`config.mk`:
```
export PLATFORM = ihp-sg13g2
export DESIGN_NAME = ldd_seq_ctrl
export DESIGN_NICKNAME = d
export VERILOG_FILES = /design/src/rtl/ldd_seq_ctrl.sv
export SDC_FILE = /design/constraint.sdc
export NUM_CORES = 1
export LEC_CHECK = 0
export ABC_AREA = 1
export BUFFER_PORTS_ARGS = -buffer_cell sg13g2_buf_2
export CAP_MARGIN = 5
export CORE_AREA = 25 25 118 121
export CTS_BUF_LIST = sg13g2_buf_16
export DETAILED_ROUTE_END_ITERATION = 12
export DIE_AREA = 0 0 143 146
export PLACE_DENSITY = 0.78
export SLEW_MARGIN = 20
export SYNTH_ARGS = -nofsm -noshare
export SYNTH_HDL_FRONTEND = slang
export SYNTH_SLANG_ARGS = --single-unit
```
`constraint.sdc`:
```
create_clock -name clk125 -period 1.9 [get_ports clk125]
set_input_delay 0.095 -clock clk125 [delete_from_list [all_inputs] [get_ports clk125]]
set_output_delay 0.095 -clock clk125 [all_outputs]
set_load 0.01 [all_outputs]
```
`src/rtl/ldd_seq_ctrl.sv`:
```
// Multi-channel LDD power sequencer: ordered OSCEA->DISEA->OUTEA ramp-up, reverse ramp-down,
// synchronised fault shutdown latched until cleared. Optional watchdog enabled by LDD_WDOG_EN.
module ldd_seq_ctrl #(
  parameter int CH_NUM   = 2,
  parameter int TMR_W    = 16,
  parameter int T_OSC    = 1250,
  parameter int T_DIS    = 1250,
  parameter int T_OUT    = 125,
  parameter int WDOG_W   = 24,
  parameter int WDOG_LIM = 12500000
) (
  input  logic                  clk125,
  input  logic                  rst,
  input  logic [CH_NUM-1:0]     cmd_en,
  input  logic [CH_NUM-1:0]     cmd_clr,
  input  logic [CH_NUM-1:0]     rdis_req,
  input  logic [CH_NUM-1:0]     ldd_fault,
  input  logic                  wdog_kick,
  output logic [CH_NUM-1:0]     ldd_oscea,
  output logic [CH_NUM-1:0]     ldd_disea,
  output logic [CH_NUM-1:0]     ldd_outea,
  output logic [CH_NUM-1:0]     ldd_rdisn,
  output logic [3*CH_NUM-1:0]   sts_state,
  output logic [CH_NUM-1:0]     sts_on,
  output logic [CH_NUM-1:0]     sts_fault,
  output logic                  sts_wdog
);

  localparam logic [2:0] S_OFF     = 3'd0;
  localparam logic [2:0] S_PRE_OSC = 3'd1;
  localparam logic [2:0] S_PRE_DIS = 3'd2;
  localparam logic [2:0] S_ON      = 3'd3;
  localparam logic [2:0] S_RAMP_DN = 3'd4;
  localparam logic [2:0] S_FAULT   = 3'd5;

  localparam logic [TMR_W-1:0] T_OSC_LAST = TMR_W'(T_OSC - 1);
  localparam logic [TMR_W-1:0] T_DIS_LAST = TMR_W'(T_DIS - 1);
  localparam logic [TMR_W-1:0] T_OUT_LAST = TMR_W'(T_OUT - 1);

  logic [CH_NUM-1:0] fault_meta_q;
  logic [CH_NUM-1:0] fault_sync_q;
  logic [CH_NUM-1:0] ch_active;
  logic              wdog_trip;

  always_ff @(posedge clk125 or negedge rst) begin
    if (!rst) begin
      fault_meta_q <= '0;
      fault_sync_q <= '0;
    end else begin
      fault_meta_q <= ldd_fault;
      fault_sync_q <= fault_meta_q;
    end
  end

`ifdef LDD_WDOG_EN
  logic [WDOG_W-1:0] wdog_cnt_q, wdog_cnt_d;
  logic              sts_wdog_q, sts_wdog_d;

  assign wdog_trip = (wdog_cnt_q == WDOG_W'(WDOG_LIM));

  // Counter is held at zero while no channel is sequencing, so a fresh power-up starts a full period.
  always_comb begin
    wdog_cnt_d = wdog_cnt_q;
    if (wdog_kick || !(|ch_active))
      wdog_cnt_d = '0;
    else if (!wdog_trip)
      wdog_cnt_d = wdog_cnt_q + 1'b1;
    sts_wdog_d = sts_wdog_q;
    if (wdog_trip)
      sts_wdog_d = 1'b1;
    else if (|cmd_clr)
      sts_wdog_d = 1'b0;
  end

  always_ff @(posedge clk125 or negedge rst) begin
    if (!rst) begin
      wdog_cnt_q <= '0;
      sts_wdog_q <= 1'b0;
    end else begin
      wdog_cnt_q <= wdog_cnt_d;
      sts_wdog_q <= sts_wdog_d;
    end
  end

  assign sts_wdog = sts_wdog_q;
`else
  logic wdog_unused;
  assign wdog_unused = wdog_kick | (|ch_active);
  assign wdog_trip   = 1'b0;
  assign sts_wdog    = 1'b0;
`endif

  for (genvar gi = 0; gi < CH_NUM; gi++) begin : g_ch
    logic [2:0]       state_q, state_d;
    logic [TMR_W-1:0] timer_q, timer_d;
    logic             oscea_q, oscea_d;
    logic             disea_q, disea_d;
    logic             outea_q, outea_d;
    logic             rdisn_q, rdisn_d;
    logic             go_fault;

    // A watchdog trip catches every channel that is not idle.
    assign go_fault = fault_sync_q[gi] | (wdog_trip & (state_q != S_OFF));

    always_comb begin
      state_d = state_q;
      case (state_q)
        S_OFF: begin
          if (go_fault)          state_d = S_FAULT;
          else if (cmd_en[gi])   state_d = S_PRE_OSC;
        end
        S_PRE_OSC: begin
          if (go_fault)                  state_d = S_FAULT;
          else if (!cmd_en[gi])          state_d = S_OFF;
          else if (timer_q == T_OSC_LAST) state_d = S_PRE_DIS;
        end
        S_PRE_DIS: begin
          if (go_fault)                  state_d = S_FAULT;
          else if (!cmd_en[gi])          state_d = S_OFF;
          else if (timer_q == T_DIS_LAST) state_d = S_ON;
        end
        S_ON: begin
          if (go_fault)          state_d = S_FAULT;
          else if (!cmd_en[gi])  state_d = S_RAMP_DN;
        end
        S_RAMP_DN: begin
          if (go_fault)                  state_d = S_FAULT;
          else if (timer_q == T_OUT_LAST) state_d = S_OFF;
        end
        S_FAULT: begin
          if (cmd_clr[gi] && !cmd_en[gi] && !fault_sync_q[gi]) state_d = S_OFF;
        end
        default: state_d = S_OFF;
      endcase
    end

    // Outputs are decoded from the next state so they change on the same edge the state does.
    always_comb begin
      oscea_d = (state_d == S_PRE_OSC) || (state_d == S_PRE_DIS) ||
                (state_d == S_ON) || (state_d == S_RAMP_DN);
      disea_d = (state_d == S_PRE_DIS) || (state_d == S_ON) || (state_d == S_RAMP_DN);
      outea_d = (state_d == S_ON);
      rdisn_d = (state_d == S_FAULT) ? 1'b0 : ~rdis_req[gi];
      if ((state_d != state_q) || (state_d == S_OFF) || (state_d == S_ON) || (state_d == S_FAULT))
        timer_d = '0;
      else
        timer_d = timer_q + 1'b1;
    end

    always_ff @(posedge clk125 or negedge rst) begin
      if (!rst) begin
        state_q <= S_OFF;
        timer_q <= '0;
        oscea_q <= 1'b0;
        disea_q <= 1'b0;
        outea_q <= 1'b0;
        rdisn_q <= 1'b0;
      end else begin
        state_q <= state_d;
        timer_q <= timer_d;
        oscea_q <= oscea_d;
        disea_q <= disea_d;
        outea_q <= outea_d;
        rdisn_q <= rdisn_d;
      end
    end

    assign ldd_oscea[gi]         = oscea_q;
    assign ldd_disea[gi]         = disea_q;
    assign ldd_outea[gi]         = outea_q;
    assign ldd_rdisn[gi]         = rdisn_q;
    assign sts_state[3*gi +: 3]  = state_q;
    assign sts_on[gi]            = (state_q == S_ON);
    assign sts_fault[gi]         = (state_q == S_FAULT);
    assign ch_active[gi]         = (state_q != S_OFF) && (state_q != S_FAULT);
  end

endmodule

```
Word-level counts from Yosys, hierarchy flattened
Cells that the tools add are included.
Widths: inputs -> output; s select.
{"block": "classes", "n_addsub": 2, "eq_ne": 26, "muxes": 32, "bitwise_logic": 2, "reduce_logical": 28}
{"cell": "$mux 3", "n": 26}
{"cell": "$pmux 3 s6", "n": 2}
{"cell": "$add 16x1->16 const B", "n": 2}
{"cell": "$eq 16x11->1 const B", "n": 2}
{"cell": "$eq 16x7->1 const B", "n": 2}
{"cell": "$mux 16", "n": 2}
{"cell": "$eq 3x2->1 const B", "n": 8}
{"cell": "$eq 3x3->1 const B", "n": 8}
{"cell": "$logic_or 1x1->1", "n": 16}
{"cell": "$eq 3x1->1 const B", "n": 4}
{"cell": "$logic_not 3->1", "n": 4}
{"cell": "$ne 3x3->1", "n": 2}
{"cell": "$logic_and 1x1->1", "n": 4}
{"cell": "$logic_not 1->1", "n": 4}
{"cell": "$mux 1", "n": 2}
{"cell": "$not 1->1", "n": 2}
{"block": "word_totals", "regBits": 50, "inputBits": 11, "output_inout_bits": 19, "word_cells": 104}

Depth between registers and ports, before layout
Gate-level depths: netlist (run 1).
{"block": "depth", "word_depth": 10, "mapped_depth": 16, "mapped_depth_nobuf": 14}

Worst setup path after synthesis (run 1)
No wires, ideal clock.
{"block": "synth_path", "path_type": "register to register", "startpoint": "reg g_ch[1].timer_q[0]", "endpoint": "reg g_ch[1].timer_q[15]", "setup_time_ns": 0.121, "arrival_ns": 1.297, "setup_slack_ns": 0.482, "stages_incl_launch_ff": 11, "path_buffers": 0, "period_less_slack_ns": 1.418, "cell_sequence": "dfrbpq_1 > nand2_2 > nor3_2 > nand4_1 > nor3_2 > nand3_1 > nor3_2 > nand2_1 > nand2b_1 > nand2_1 > nor2_1"}
{"block": "synth_via", "elab_chain_len": 10, "word_cells_on_any_way": 20}
{"item": "start, declared", "line_no": "95", "rtl": "logic [TMR_W-1:0] timer_q, timer_d;"}
{"item": "start signal, assigned", "line_no": "160", "rtl": "timer_q <= timer_d;"}
{"item": "$eq 16x11->1", "line_no": "115, 120"}
{"item": "$mux 3, on equally long branches", "line_no": "120, 115"}
{"item": "$mux 3, on equally long branches", "line_no": "119, 114"}
{"item": "$mux 3, on equally long branches", "line_no": "118, 113"}
{"item": "$pmux 3 s6", "line_no": "107", "rtl": "case (state_q)"}
{"item": "$ne 3x3->1 or $logic_not 3->1 (tied branches)", "line_no": "144", "rtl": "if ((state_d != state_q) || (state_d == S_OFF) || (state_d == S_ON) || (state_d == S_FAULT))"}
{"item": "$logic_or 1x1->1 (3 in a row)", "line_no": "144"}
{"item": "$mux 16 *", "line_no": "144"}
{"item": "net g_ch[1].timer_d[15]", "line_no": "95"}
The timed path passes the listed nets; every way through them passes the cells marked *.

Worst setup path in the final report (run 1)
{"block": "layout_path", "startpoint": "reg g_ch[1].state_q[1]", "endpoint": "reg g_ch[1].timer_q[6]"}
{"block": "layout_via", "word_cells_on_any_way": 28}
{"item": "start, declared", "line_no": "94", "rtl": "logic [2:0] state_q, state_d;"}
{"item": "start signal, assigned", "line_no": "159", "rtl": "state_q <= state_d;"}
{"item": "$eq 3x3->1, or another cell as far along", "line_no": "107"}
{"item": "$pmux 3 s6 *", "line_no": "107"}
{"item": "net g_ch[1].state_d[0]", "line_no": "94"}
{"item": "$ne 3x3->1 or $logic_not 3->1 (tied branches)", "line_no": "144"}
{"item": "$logic_or 1x1->1 (2 in a row)", "line_no": "144"}
{"item": "$logic_or 1x1->1 *", "line_no": "144"}
{"item": "$mux 16 *", "line_no": "144"}
{"item": "net g_ch[1].timer_d[6]", "line_no": "95"}
Marks and branches as above.

==> results.json, run 1 <==
{
  "status": "finished clean",
  "wirelength_um": 7680,
  "final_hold_viol_count": 0,
  "overflow": 0,
  "final_area_um2": 5550,
  "drcViolationCount": 0,
  "seq_area_frac_synth_pct": 50.6,
  "crit_fanout": 8,
  "worst_pin_slew_ns": 0.260,
  "port_buffers": 27,
  "clock-sinks": 50,
  "regArea_um2": 2450,
  "fin_ws_ns": 0.220,
  "drive_gt1_share_pct": 11.1,
  "via_per_inst": 5.67,
  "n_fill_cell": 457,
  "synth_nets": 351,
  "syn_inst": 340,
  "clockRootBuffer": "buf_16",
  "fin_crit_ns": 1.68,
  "antenna_found_initial": 0,
  "fp.dieArea_um2": 20900,
  "utilization_pct": 63.8,
  "wl_per_cell_um": 19.8,
  "setup_viol": 0,
  "fp.dieW_um": 143,
  "cts_setup_buffers": 0,
  "finalNonFillerCells": 387,
  "synth_cell_types": 20,
  "antenna_left": 0,
  "die_h_um": 146,
  "clock_latency_ns": 0.16,
  "vias": 2194,
  "critPathLaunchType": "flop",
  "grt_pass1_wl_um": 12700,
  "clk_pin_slew_ns": 0.02,
  "place_ws_ns": 0.236,
  "drv_fanout": 0,
  "slew_headroom_pct": 89.6,
  "yosys.area.top_type": "dfrbpq_1",
  "p_total_mw": 3.52,
  "cts_resized": 0,
  "yosysWarnings": 1,
  "synth.cell_area_um2": 4840,
  "holdWs_ns": 0.0237,
  "final.setup_skew_ns": 0.00443,
  "maxCapViolCount": 0,
  "cts.path.max_buffers": 2,
  "nets": 394,
  "irDropWorstVdd_mv": 7.86,
  "dp_hpwl_um": 5820,
  "ys.flop_type": "dfrbpq_1",
  "ios": 30,
  "drtPass1Iterations": 4,
  "grt_max_degree": 9,
  "start_util_pct": 55.5,
  "setup-tns-final_ns": 0,
  "tap_cells": 0,
  "power_density_nw_per_um2": 634,
  "core_area_um2": 8710,
  "area_growth_syn_to_layout_pct": 14.8,
  "hp-class": "input port to flop",
  "cp.arrival_ns": 1.71,
  "grt_usage_pct": 5.36,
  "dpl.cell_count": 372,
  "worst-setup-path-type": "flop to flop",
  "critPathRequiredTime_ns": 1.93,
  "maxSlewViolCount": 0,
  "numCtsBuffers": 9,
  "gp_congestion": 0.509,
  "leakage_nw": 226,
  "std_cell_rows": 25,
  "placed_area_um2": 5110,
  "crit_path_end_kind": "flop",
  "multi_input_comb_area_um2": 2050,
  "hold_buffers": 0,
  "rsz0062_at_grt": "false",
  "cts_tree": "built",
  "fmax_mhz": 595,
  "synthTopCellsByCount": "nand2_1, nor2_1, dfrbpq_1",
  "synth_top_area_share_pct": 50.6,
  "synth_seq_cells": 50,
  "synth.area.top_cells": "dfrbpq_1, nand2_1, nor2_1",
  "htree_num_levels": 3,
  "diodes": 0,
  "grt_pass1_vias": 2121,
  "drt_iter0_drc": 171,
  "postSynthAreaPerCell_um2": 14.2,
  "period_share_pct": 88.4
}
-- cells in the final DEF (no fill, tap or decap) --
master / instances
buf_1: 18
o21ai_1: 11
nand2_1: 58
nand2b_1: 14
nor2_1: 58
nand2_2: 1
buf_16: 9
nor3_2: 5
nor3_1: 30
a21oi_1: 13
xnor2_1: 16
dfrbpq_1: 50
nor4_1: 1
nand3_1: 14
nand4_1: 4
nor2b_1: 7
a21o_1: 1
buf_2: 27
inv_1: 48
tielo: 1
nor2_2: 1
-- kinds of logic after synthesis --
logic type	Yosys count	share of synthesized area, %
AOI/OAI and AO/OA	25	4.76
xor gates and xnor gates	16	4.80
buffers and inverters	55	6.79
DFF	50	50.6
other	1	0.150
and+or+nand+nor	193	32.9
-- per-layer routing --
metal   track usage, %  vias to the layer above  wire length, um
Metal1               -                     1193                -
Metal2            14.8                      956             4550
Metal3            7.43                       45             2920
Metal4               0                        0              213
Metal5               0                        -                0
-- flip-flops by register name, summed over array words and instances (netlist names) --
name          cells
g_ch.timer_q     32
g_ch.rdisn_q      2
g_ch.oscea_q      2
g_ch.disea_q      2
g_ch.state_q      6
fault_meta_q      2
fault_sync_q      2
g_ch.outea_q      2
-- final timing paths --
check / startpoint / to / slack (ns) / cells past startpoint
max: g_ch[1].state_q[1] / g_ch[1].timer_q[6] / 0.22 / 13
min: ldd_fault[0] / fault_meta_q[0] / 0.02 / 1
max reg2reg: g_ch[1].state_q[1] / g_ch[1].timer_q[6] / 0.22 / 13
min reg2reg: fault_meta_q[1] / fault_sync_q[1] / 0.19 / 0
max in group asynchronous: rst / g_ch[1].timer_q[1] / 1.21 / 3
min in group asynchronous: rst / g_ch[0].oscea_q / 0.16 / 1
-- critical path, stage by stage, from the launching register on --
cell	delay, ns
dfrbpq_1	0.25
inv_1	0.07
nor3_1	0.18
nor2_1	0.10
a21oi_1	0.08
nand2_1	0.07
nand2_1	0.04
nand2_1	0.09
nand2_1	0.10
nand2_1	0.08
nand2_1	0.05
nand3_1	0.18
buf_1	0.19
nor2_1	0.08
-- layout make-up --
cell class	instances	area share [%]
Tie cell	1	0.131
Clock inverter	6	0.588
Multi-Input combinational cell	234	36.9
Timing Repair Buffer	45	6.76
Sequential cell	50	44.1
Clock buffer	9	7.35
Inverter	42	4.12
-- where the power goes --
| part | internal, mW | switching (mW) |
|---|---|---|
| combinational | 0.277 | 0.553 |
| sequential | 1.62 | 0.0699 |
| clock | 0.697 | 0.304 |
| total | 2.60 | 0.927 |
Note: power is estimated with default switching activity, not from simulation.
==> run 2, diff against run 1 <==
CORE_AREA = 25 25 166 169   (was 25 25 118 121)
DIE_AREA = 0 0 191 194   (was 0 0 143 146)
GPL_ROUTABILITY_DRIVEN = 0   (was default)
PLACE_DENSITY = 0.4   (was 0.78)
clock period = 1.5 ns   (was 1.9 ns; I/O delays follow)
==> results.json, run 2 (synthesis results as in run 1) <==
{
  "antenna_left": 0,
  "max_stage_delay_ns": 0.19,
  "crit_buf_inv": 2,
  "diodes": 0,
  "drt_iter0_drc": 84,
  "mostFrequentLayoutCells": "buf_1, inv_1, nand2_1",
  "numCtsBuffers": 9,
  "setup_viol": 0,
  "grt_pass1_vias": 2450,
  "grt_usage_pct": 3.28,
  "place_ws_ns": -0.00796,
  "critPathLaunchType": "flop",
  "via_per_inst": 5.26,
  "irDropWorstVdd_mv": 7.63,
  "crit_path_end_kind": "flop",
  "drtPass1Iterations": 4,
  "critPathRequiredTime_ns": 1.55,
  "vias": 2351,
  "path_delay_family": "simple AND/OR/NAND/NOR gates",
  "overflow": 0,
  "cts.path.max_buffers": 2,
  "fin_crit_ns": 1.44,
  "power_density_nw_per_um2": 834,
  "worst-setup-path-type": "flop to flop",
  "worst_pin_slew_ns": 0.241,
  "std_cell_rows": 37,
  "area_growth_syn_to_layout_pct": 34.5,
  "fp.dieArea_um2": 37100,
  "drive_gt1_share_pct": 32.0,
  "final.setup_skew_ns": 0.00308,
  "clock-sinks": 50,
  "final_common_cell": "buf_1",
  "fp.dieW_um": 191,
  "largest_reg_flops": 32,
  "final_hold_viol_count": 0,
  "finalNonFillerCells": 447,
  "path_cells": "buf_2, nand2_2, nor3_2, nand4_1, nor3_2, nand3_1, nor3_2, buf_2, nand3_1, nand2_1, nor2_1",
  "ios": 30,
  "maxCapViolCount": 0,
  "cp.arrival_ns": 1.49,
  "die_h_um": 194,
  "dp_hpwl_um": 6730,
  "tap_cells": 0,
  "drv_fanout": 0,
  "nets": 454,
  "cpMostUsedCell": "nor3_2",
  "fmax_mhz": 694,
  "clockRootBuffer": "buf_16",
  "holdWs_ns": 0.0221,
  "clock_latency_ns": 0.16,
  "dpl.cell_count": 414,
  "clk_pin_slew_ns": 0.02,
  "period_share_pct": 96.1,
  "grt_pass1_wl_um": 14100,
  "fin_ws_ns": 0.0585,
  "placed_area_um2": 5490,
  "grt_max_degree": 9,
  "port_buffers": 27,
  "wirelength_um": 8980,
  "htree_num_levels": 3,
  "status": "finished clean",
  "crit_fanout": 4,
  "wl_per_cell_um": 20.1,
  "leakage_nw": 844,
  "drcViolationCount": 0,
  "slew_headroom_pct": 90.4,
  "final_area_um2": 6510,
  "top_regs": "g_ch.timer_q: 32 flops, g_ch.state_q: 6 flops",
  "cts_tree": "built",
  "rsz0062_at_grt": "true",
  "cp_slowest_cell": "dfrbpq_2",
  "antenna_found_initial": 0,
  "hp-class": "input port to flop",
  "start_util_pct": 24.7,
  "maxSlewViolCount": 0,
  "core_area_um2": 19600,
  "n_fill_cell": 1343,
  "regMostFlops": "g_ch.timer_q"
}
[run 2: repair_timing]
item | CTS | global route
pin swaps | 0 | 29
setup buffers | 0 | 16
resized for setup | 3 | 94
endpoints found under the hold margin | 2 | 0
endpoints found under the setup margin | 17 | 32
hold buffers | 2 | 0
[run 2: final cells by class]
cell class / count / area [um2] / area share [%]
timing repair buffer: 105 / 1010 / 15.6
tie: 1 / 7.26 / 0.112
sequential: 50 / 2480 / 38.1
inverter: 42 / 241 / 3.71
clock buffer: 9 / 408 / 6.27
multi-input combinational: 234 / 2320 / 35.7
clock inverter: 6 / 32.7 / 0.502
[run 2: routing by layer]
metal	routed length [um]	GRT usage, %	vias up	part of all wire, %
Metal5	9	0	-	0.10
Metal4	95	0	3	1.1
Metal3	4000	5.61	13	45
Metal2	4870	7.76	1023	54
Metal1	-	-	1312	-
[run 2: through the flow]
step | TNS [ns] | power [mW] | utilization, %
global route | -0.895 | 5.71 | 33.2
global placement | -0.126 | 3.62 | 28.0
floorplan | 0 | 2.87 | -
CTS | 0 | 4.95 | 30.5
detailed placement | -0.0125 | 3.62 | 28.0
finish | 0 | 5.43 | 33.2
[run 2: power by group]
part	internal, mW	switching [mW]
sequential	2.06	0.0663
clock	0.884	0.410
combinational	0.999	1.00
total	3.95	1.48
[run 2: worst reg2reg max path, stage delays in order, from the launching register on]
cell      delay, ns
dfrbpq_2       0.19
buf_2          0.08
nand2_2        0.07
nor3_2         0.12
nand4_1        0.19
nor3_2         0.14
nand3_1        0.14
nor3_2         0.14
buf_2          0.11
nand3_1        0.07
nand2_1        0.04
nor2_1         0.03
[run 2: worst paths after layout]
path / to / cells after the start / startpoint / slack, ns
worst max-delay path: g_ch[1].timer_q[15] / 11 / g_ch[1].timer_q[0] / 0.06
worst min-delay path: g_ch[1].rdisn_q / 2 / rdis_req[1] / 0.02
worst max register to register: g_ch[1].timer_q[15] / 11 / g_ch[1].timer_q[0] / 0.06
worst min register to register: fault_sync_q[1] / 0 / fault_meta_q[1] / 0.19
max in group asynchronous: g_ch[1].timer_q[5] / 3 / rst / 0.87
min in group asynchronous: g_ch[0].state_q[1] / 1 / rst / 0.18
==> run 3, diff against run 2 <==
PLACE_DENSITY = 0.39   (was 0.4)
clock period = 1.8 ns   (was 1.5 ns; I/O delays follow)
==> results.json, run 3 (synthesis results as in run 1) <==
{
  "status": "finished clean",
  "fp.dieW_um": 191,
  "largest_reg_flops": 32,
  "mostFrequentLayoutCells": "nand2_1, nor2_1, dfrbpq_1",
  "worst-setup-path-type": "flop to flop",
  "core_area_um2": 19600,
  "antenna_left": 0,
  "vias": 2166,
  "irDropWorstVdd_mv": 53.1,
  "multi_input_comb_area_um2": 2080,
  "n_fill_cell": 1368,
  "combPwrFrac_pct": 25.3,
  "ios": 30,
  "grt_usage_pct": 3.29,
  "hp-class": "input port to flop",
  "tap_cells": 0,
  "utilization_pct": 28.9,
  "wl_per_cell_um": 21.2,
  "regArea_um2": 2450,
  "via_per_inst": 5.46,
  "dp_hpwl_um": 6680,
  "nets": 404,
  "seq_power_share_pct": 46.5,
  "area_growth_syn_to_layout_pct": 17.3,
  "dpl.cell_count": 381,
  "reg2reg_from": "g_ch[1].state_q[0]",
  "drtPass1Iterations": 4,
  "p_sw_mw": 1.02,
  "clk_pin_slew_ns": 0.02,
  "fmax_mhz": 643,
  "reg2reg_to": "g_ch[1].timer_q[9]",
  "top_regs": "g_ch.timer_q: 32 flops, g_ch.state_q: 6 flops",
  "worst_pin_slew_ns": 0.228,
  "power_density_nw_per_um2": 673,
  "fin_crit_ns": 1.56,
  "period_share_pct": 86.4,
  "grt_pass1_wl_um": 13900,
  "swShare_pct": 26.8,
  "final_hold_viol_count": 0,
  "overflow": 0,
  "final_common_cell": "nand2_1",
  "holdPathStages": 1,
  "maxCapViolCount": 0,
  "critPathRequiredTime_ns": 1.84,
  "cts_tree": "built",
  "regMostFlops": "g_ch.timer_q",
  "maxSlewViolCount": 0,
  "fp.dieArea_um2": 37100,
  "finalNonFillerCells": 397,
  "clock-sinks": 50,
  "holdCritStartpoint": "ldd_fault[0]",
  "drt_iter0_drc": 65,
  "htree_num_levels": 3,
  "clkPwrFrac_pct": 28.2,
  "slew_headroom_pct": 90.9,
  "grt_pass1_vias": 2334,
  "setup_viol": 0,
  "leakage_nw": 887,
  "cts.path.max_buffers": 2,
  "final.setup_skew_ns": 0.00237,
  "intPower_mw": 2.79,
  "p_total_mw": 3.82,
  "die_h_um": 194,
  "crit_fanout": 6,
  "rsz0062_at_grt": "false",
  "clockRootBuffer": "buf_16",
  "crit_path_end_kind": "flop",
  "critPathLaunchType": "flop",
  "drive_gt1_share_pct": 13.1,
  "setup-tns-final_ns": 0,
  "start_util_pct": 24.7,
  "clock_latency_ns": 0.16,
  "worstRegToRegCells": 13,
  "drcViolationCount": 0,
  "holdPathEnd": "fault_meta_q[0]",
  "drv_fanout": 0,
  "numCtsBuffers": 9,
  "diodes": 0,
  "cp.arrival_ns": 1.60,
  "port_buffers": 27,
  "wirelength_um": 8430,
  "antenna_found_initial": 0,
  "grt_max_degree": 9,
  "regToRegSetupSlack_ns": 0.24,
  "std_cell_rows": 37
}
run 3: cell types whose count changed in the layout (fill, tap and decap cells not counted), moves of 9 or more:
cell,delta
nor3_1,+9
nor2_1,+28
nand2_1,+16
dfrbpq_2,-17
nor2_2,-28
nor3_2,-9
nand2_2,-16
dfrbpq_1,+17
buf_1,-38
run 3: worst max-delay path by stage:
stage / end / slack, ns / start
after global placement: g_ch[0].timer_q[15] / 0.1 / g_ch[0].timer_q[5]
after global routing: g_ch[1].timer_q[0] / 0.02 / g_ch[1].state_q[0]
after detailed placement: g_ch[0].timer_q[6] / 0.15 / g_ch[0].timer_q[5]
after floorplan: g_ch[1].timer_q[15] / 0.38 / g_ch[1].timer_q[0]
final: g_ch[1].timer_q[9] / 0.24 / g_ch[1].state_q[0]
after CTS: g_ch[0].timer_q[14] / 0.13 / g_ch[0].timer_q[5]
run 3: area by class of cell:
cell class | instances | area share [%]
timing repair buffer | 55 | 8.28
sequential | 50 | 43.2
multi-input combinational | 234 | 36.6
clock buffer | 9 | 7.20
clock inverter | 6 | 0.576
inverter | 42 | 4.03
tie | 1 | 0.128
run 3: what timing repair did:
action	CTS	global route
gates resized for setup	0	9
setup buffers	0	0
hold endpoints to repair	1	0
hold buffers	1	0
setup endpoints to repair	0	31
run 3: metrics by stage:
stage	worst slack [ns]	cell area, um2	hold slack, ns
floorplan	0.382	4840	0.122
global placement	0.0974	5180	0.182
detailed placement	0.151	5180	0.183
CTS	0.132	5640	0.000487
global route	0.0152	5670	0.00171
finish	0.244	5670	0.0173
run 3: per-layer routing:
metal | wire length [um] | up-vias | track usage (%) | share of wire [%]
Metal5 | 0 | - | 0 | 0
Metal4 | 31 | 0 | 0 | 0.37
Metal1 | - | 1224 | - | -
Metal3 | 3720 | 9 | 5.55 | 44
Metal2 | 4680 | 933 | 7.85 | 56
run 3: worst max-delay path: stages, from the launching register on:
cell and delay (ns):
dfrbpq_1 0.23, inv_1 0.12, nor3_1 0.14, nor2_1 0.08, a21oi_1 0.09, nand2_1 0.07
nand2_1 0.04, nand2_1 0.12, nand3_1 0.09, nand2_1 0.06, nand2b_1 0.04, nand3_1 0.14
buf_1 0.14, nor2_1 0.06
run 3: power groups by stage:
stage | sequential [mW] | combinational, mW | clock [mW]
after CTS | 1.78 | 0.956 | 1.11
after global routing | 1.79 | 1.13 | 1.15
after global placement | 1.79 | 0.962 | 0
after detailed placement | 1.79 | 0.949 | 0
final | 1.77 | 0.965 | 1.08
after floorplan | 1.78 | 0.603 | 0
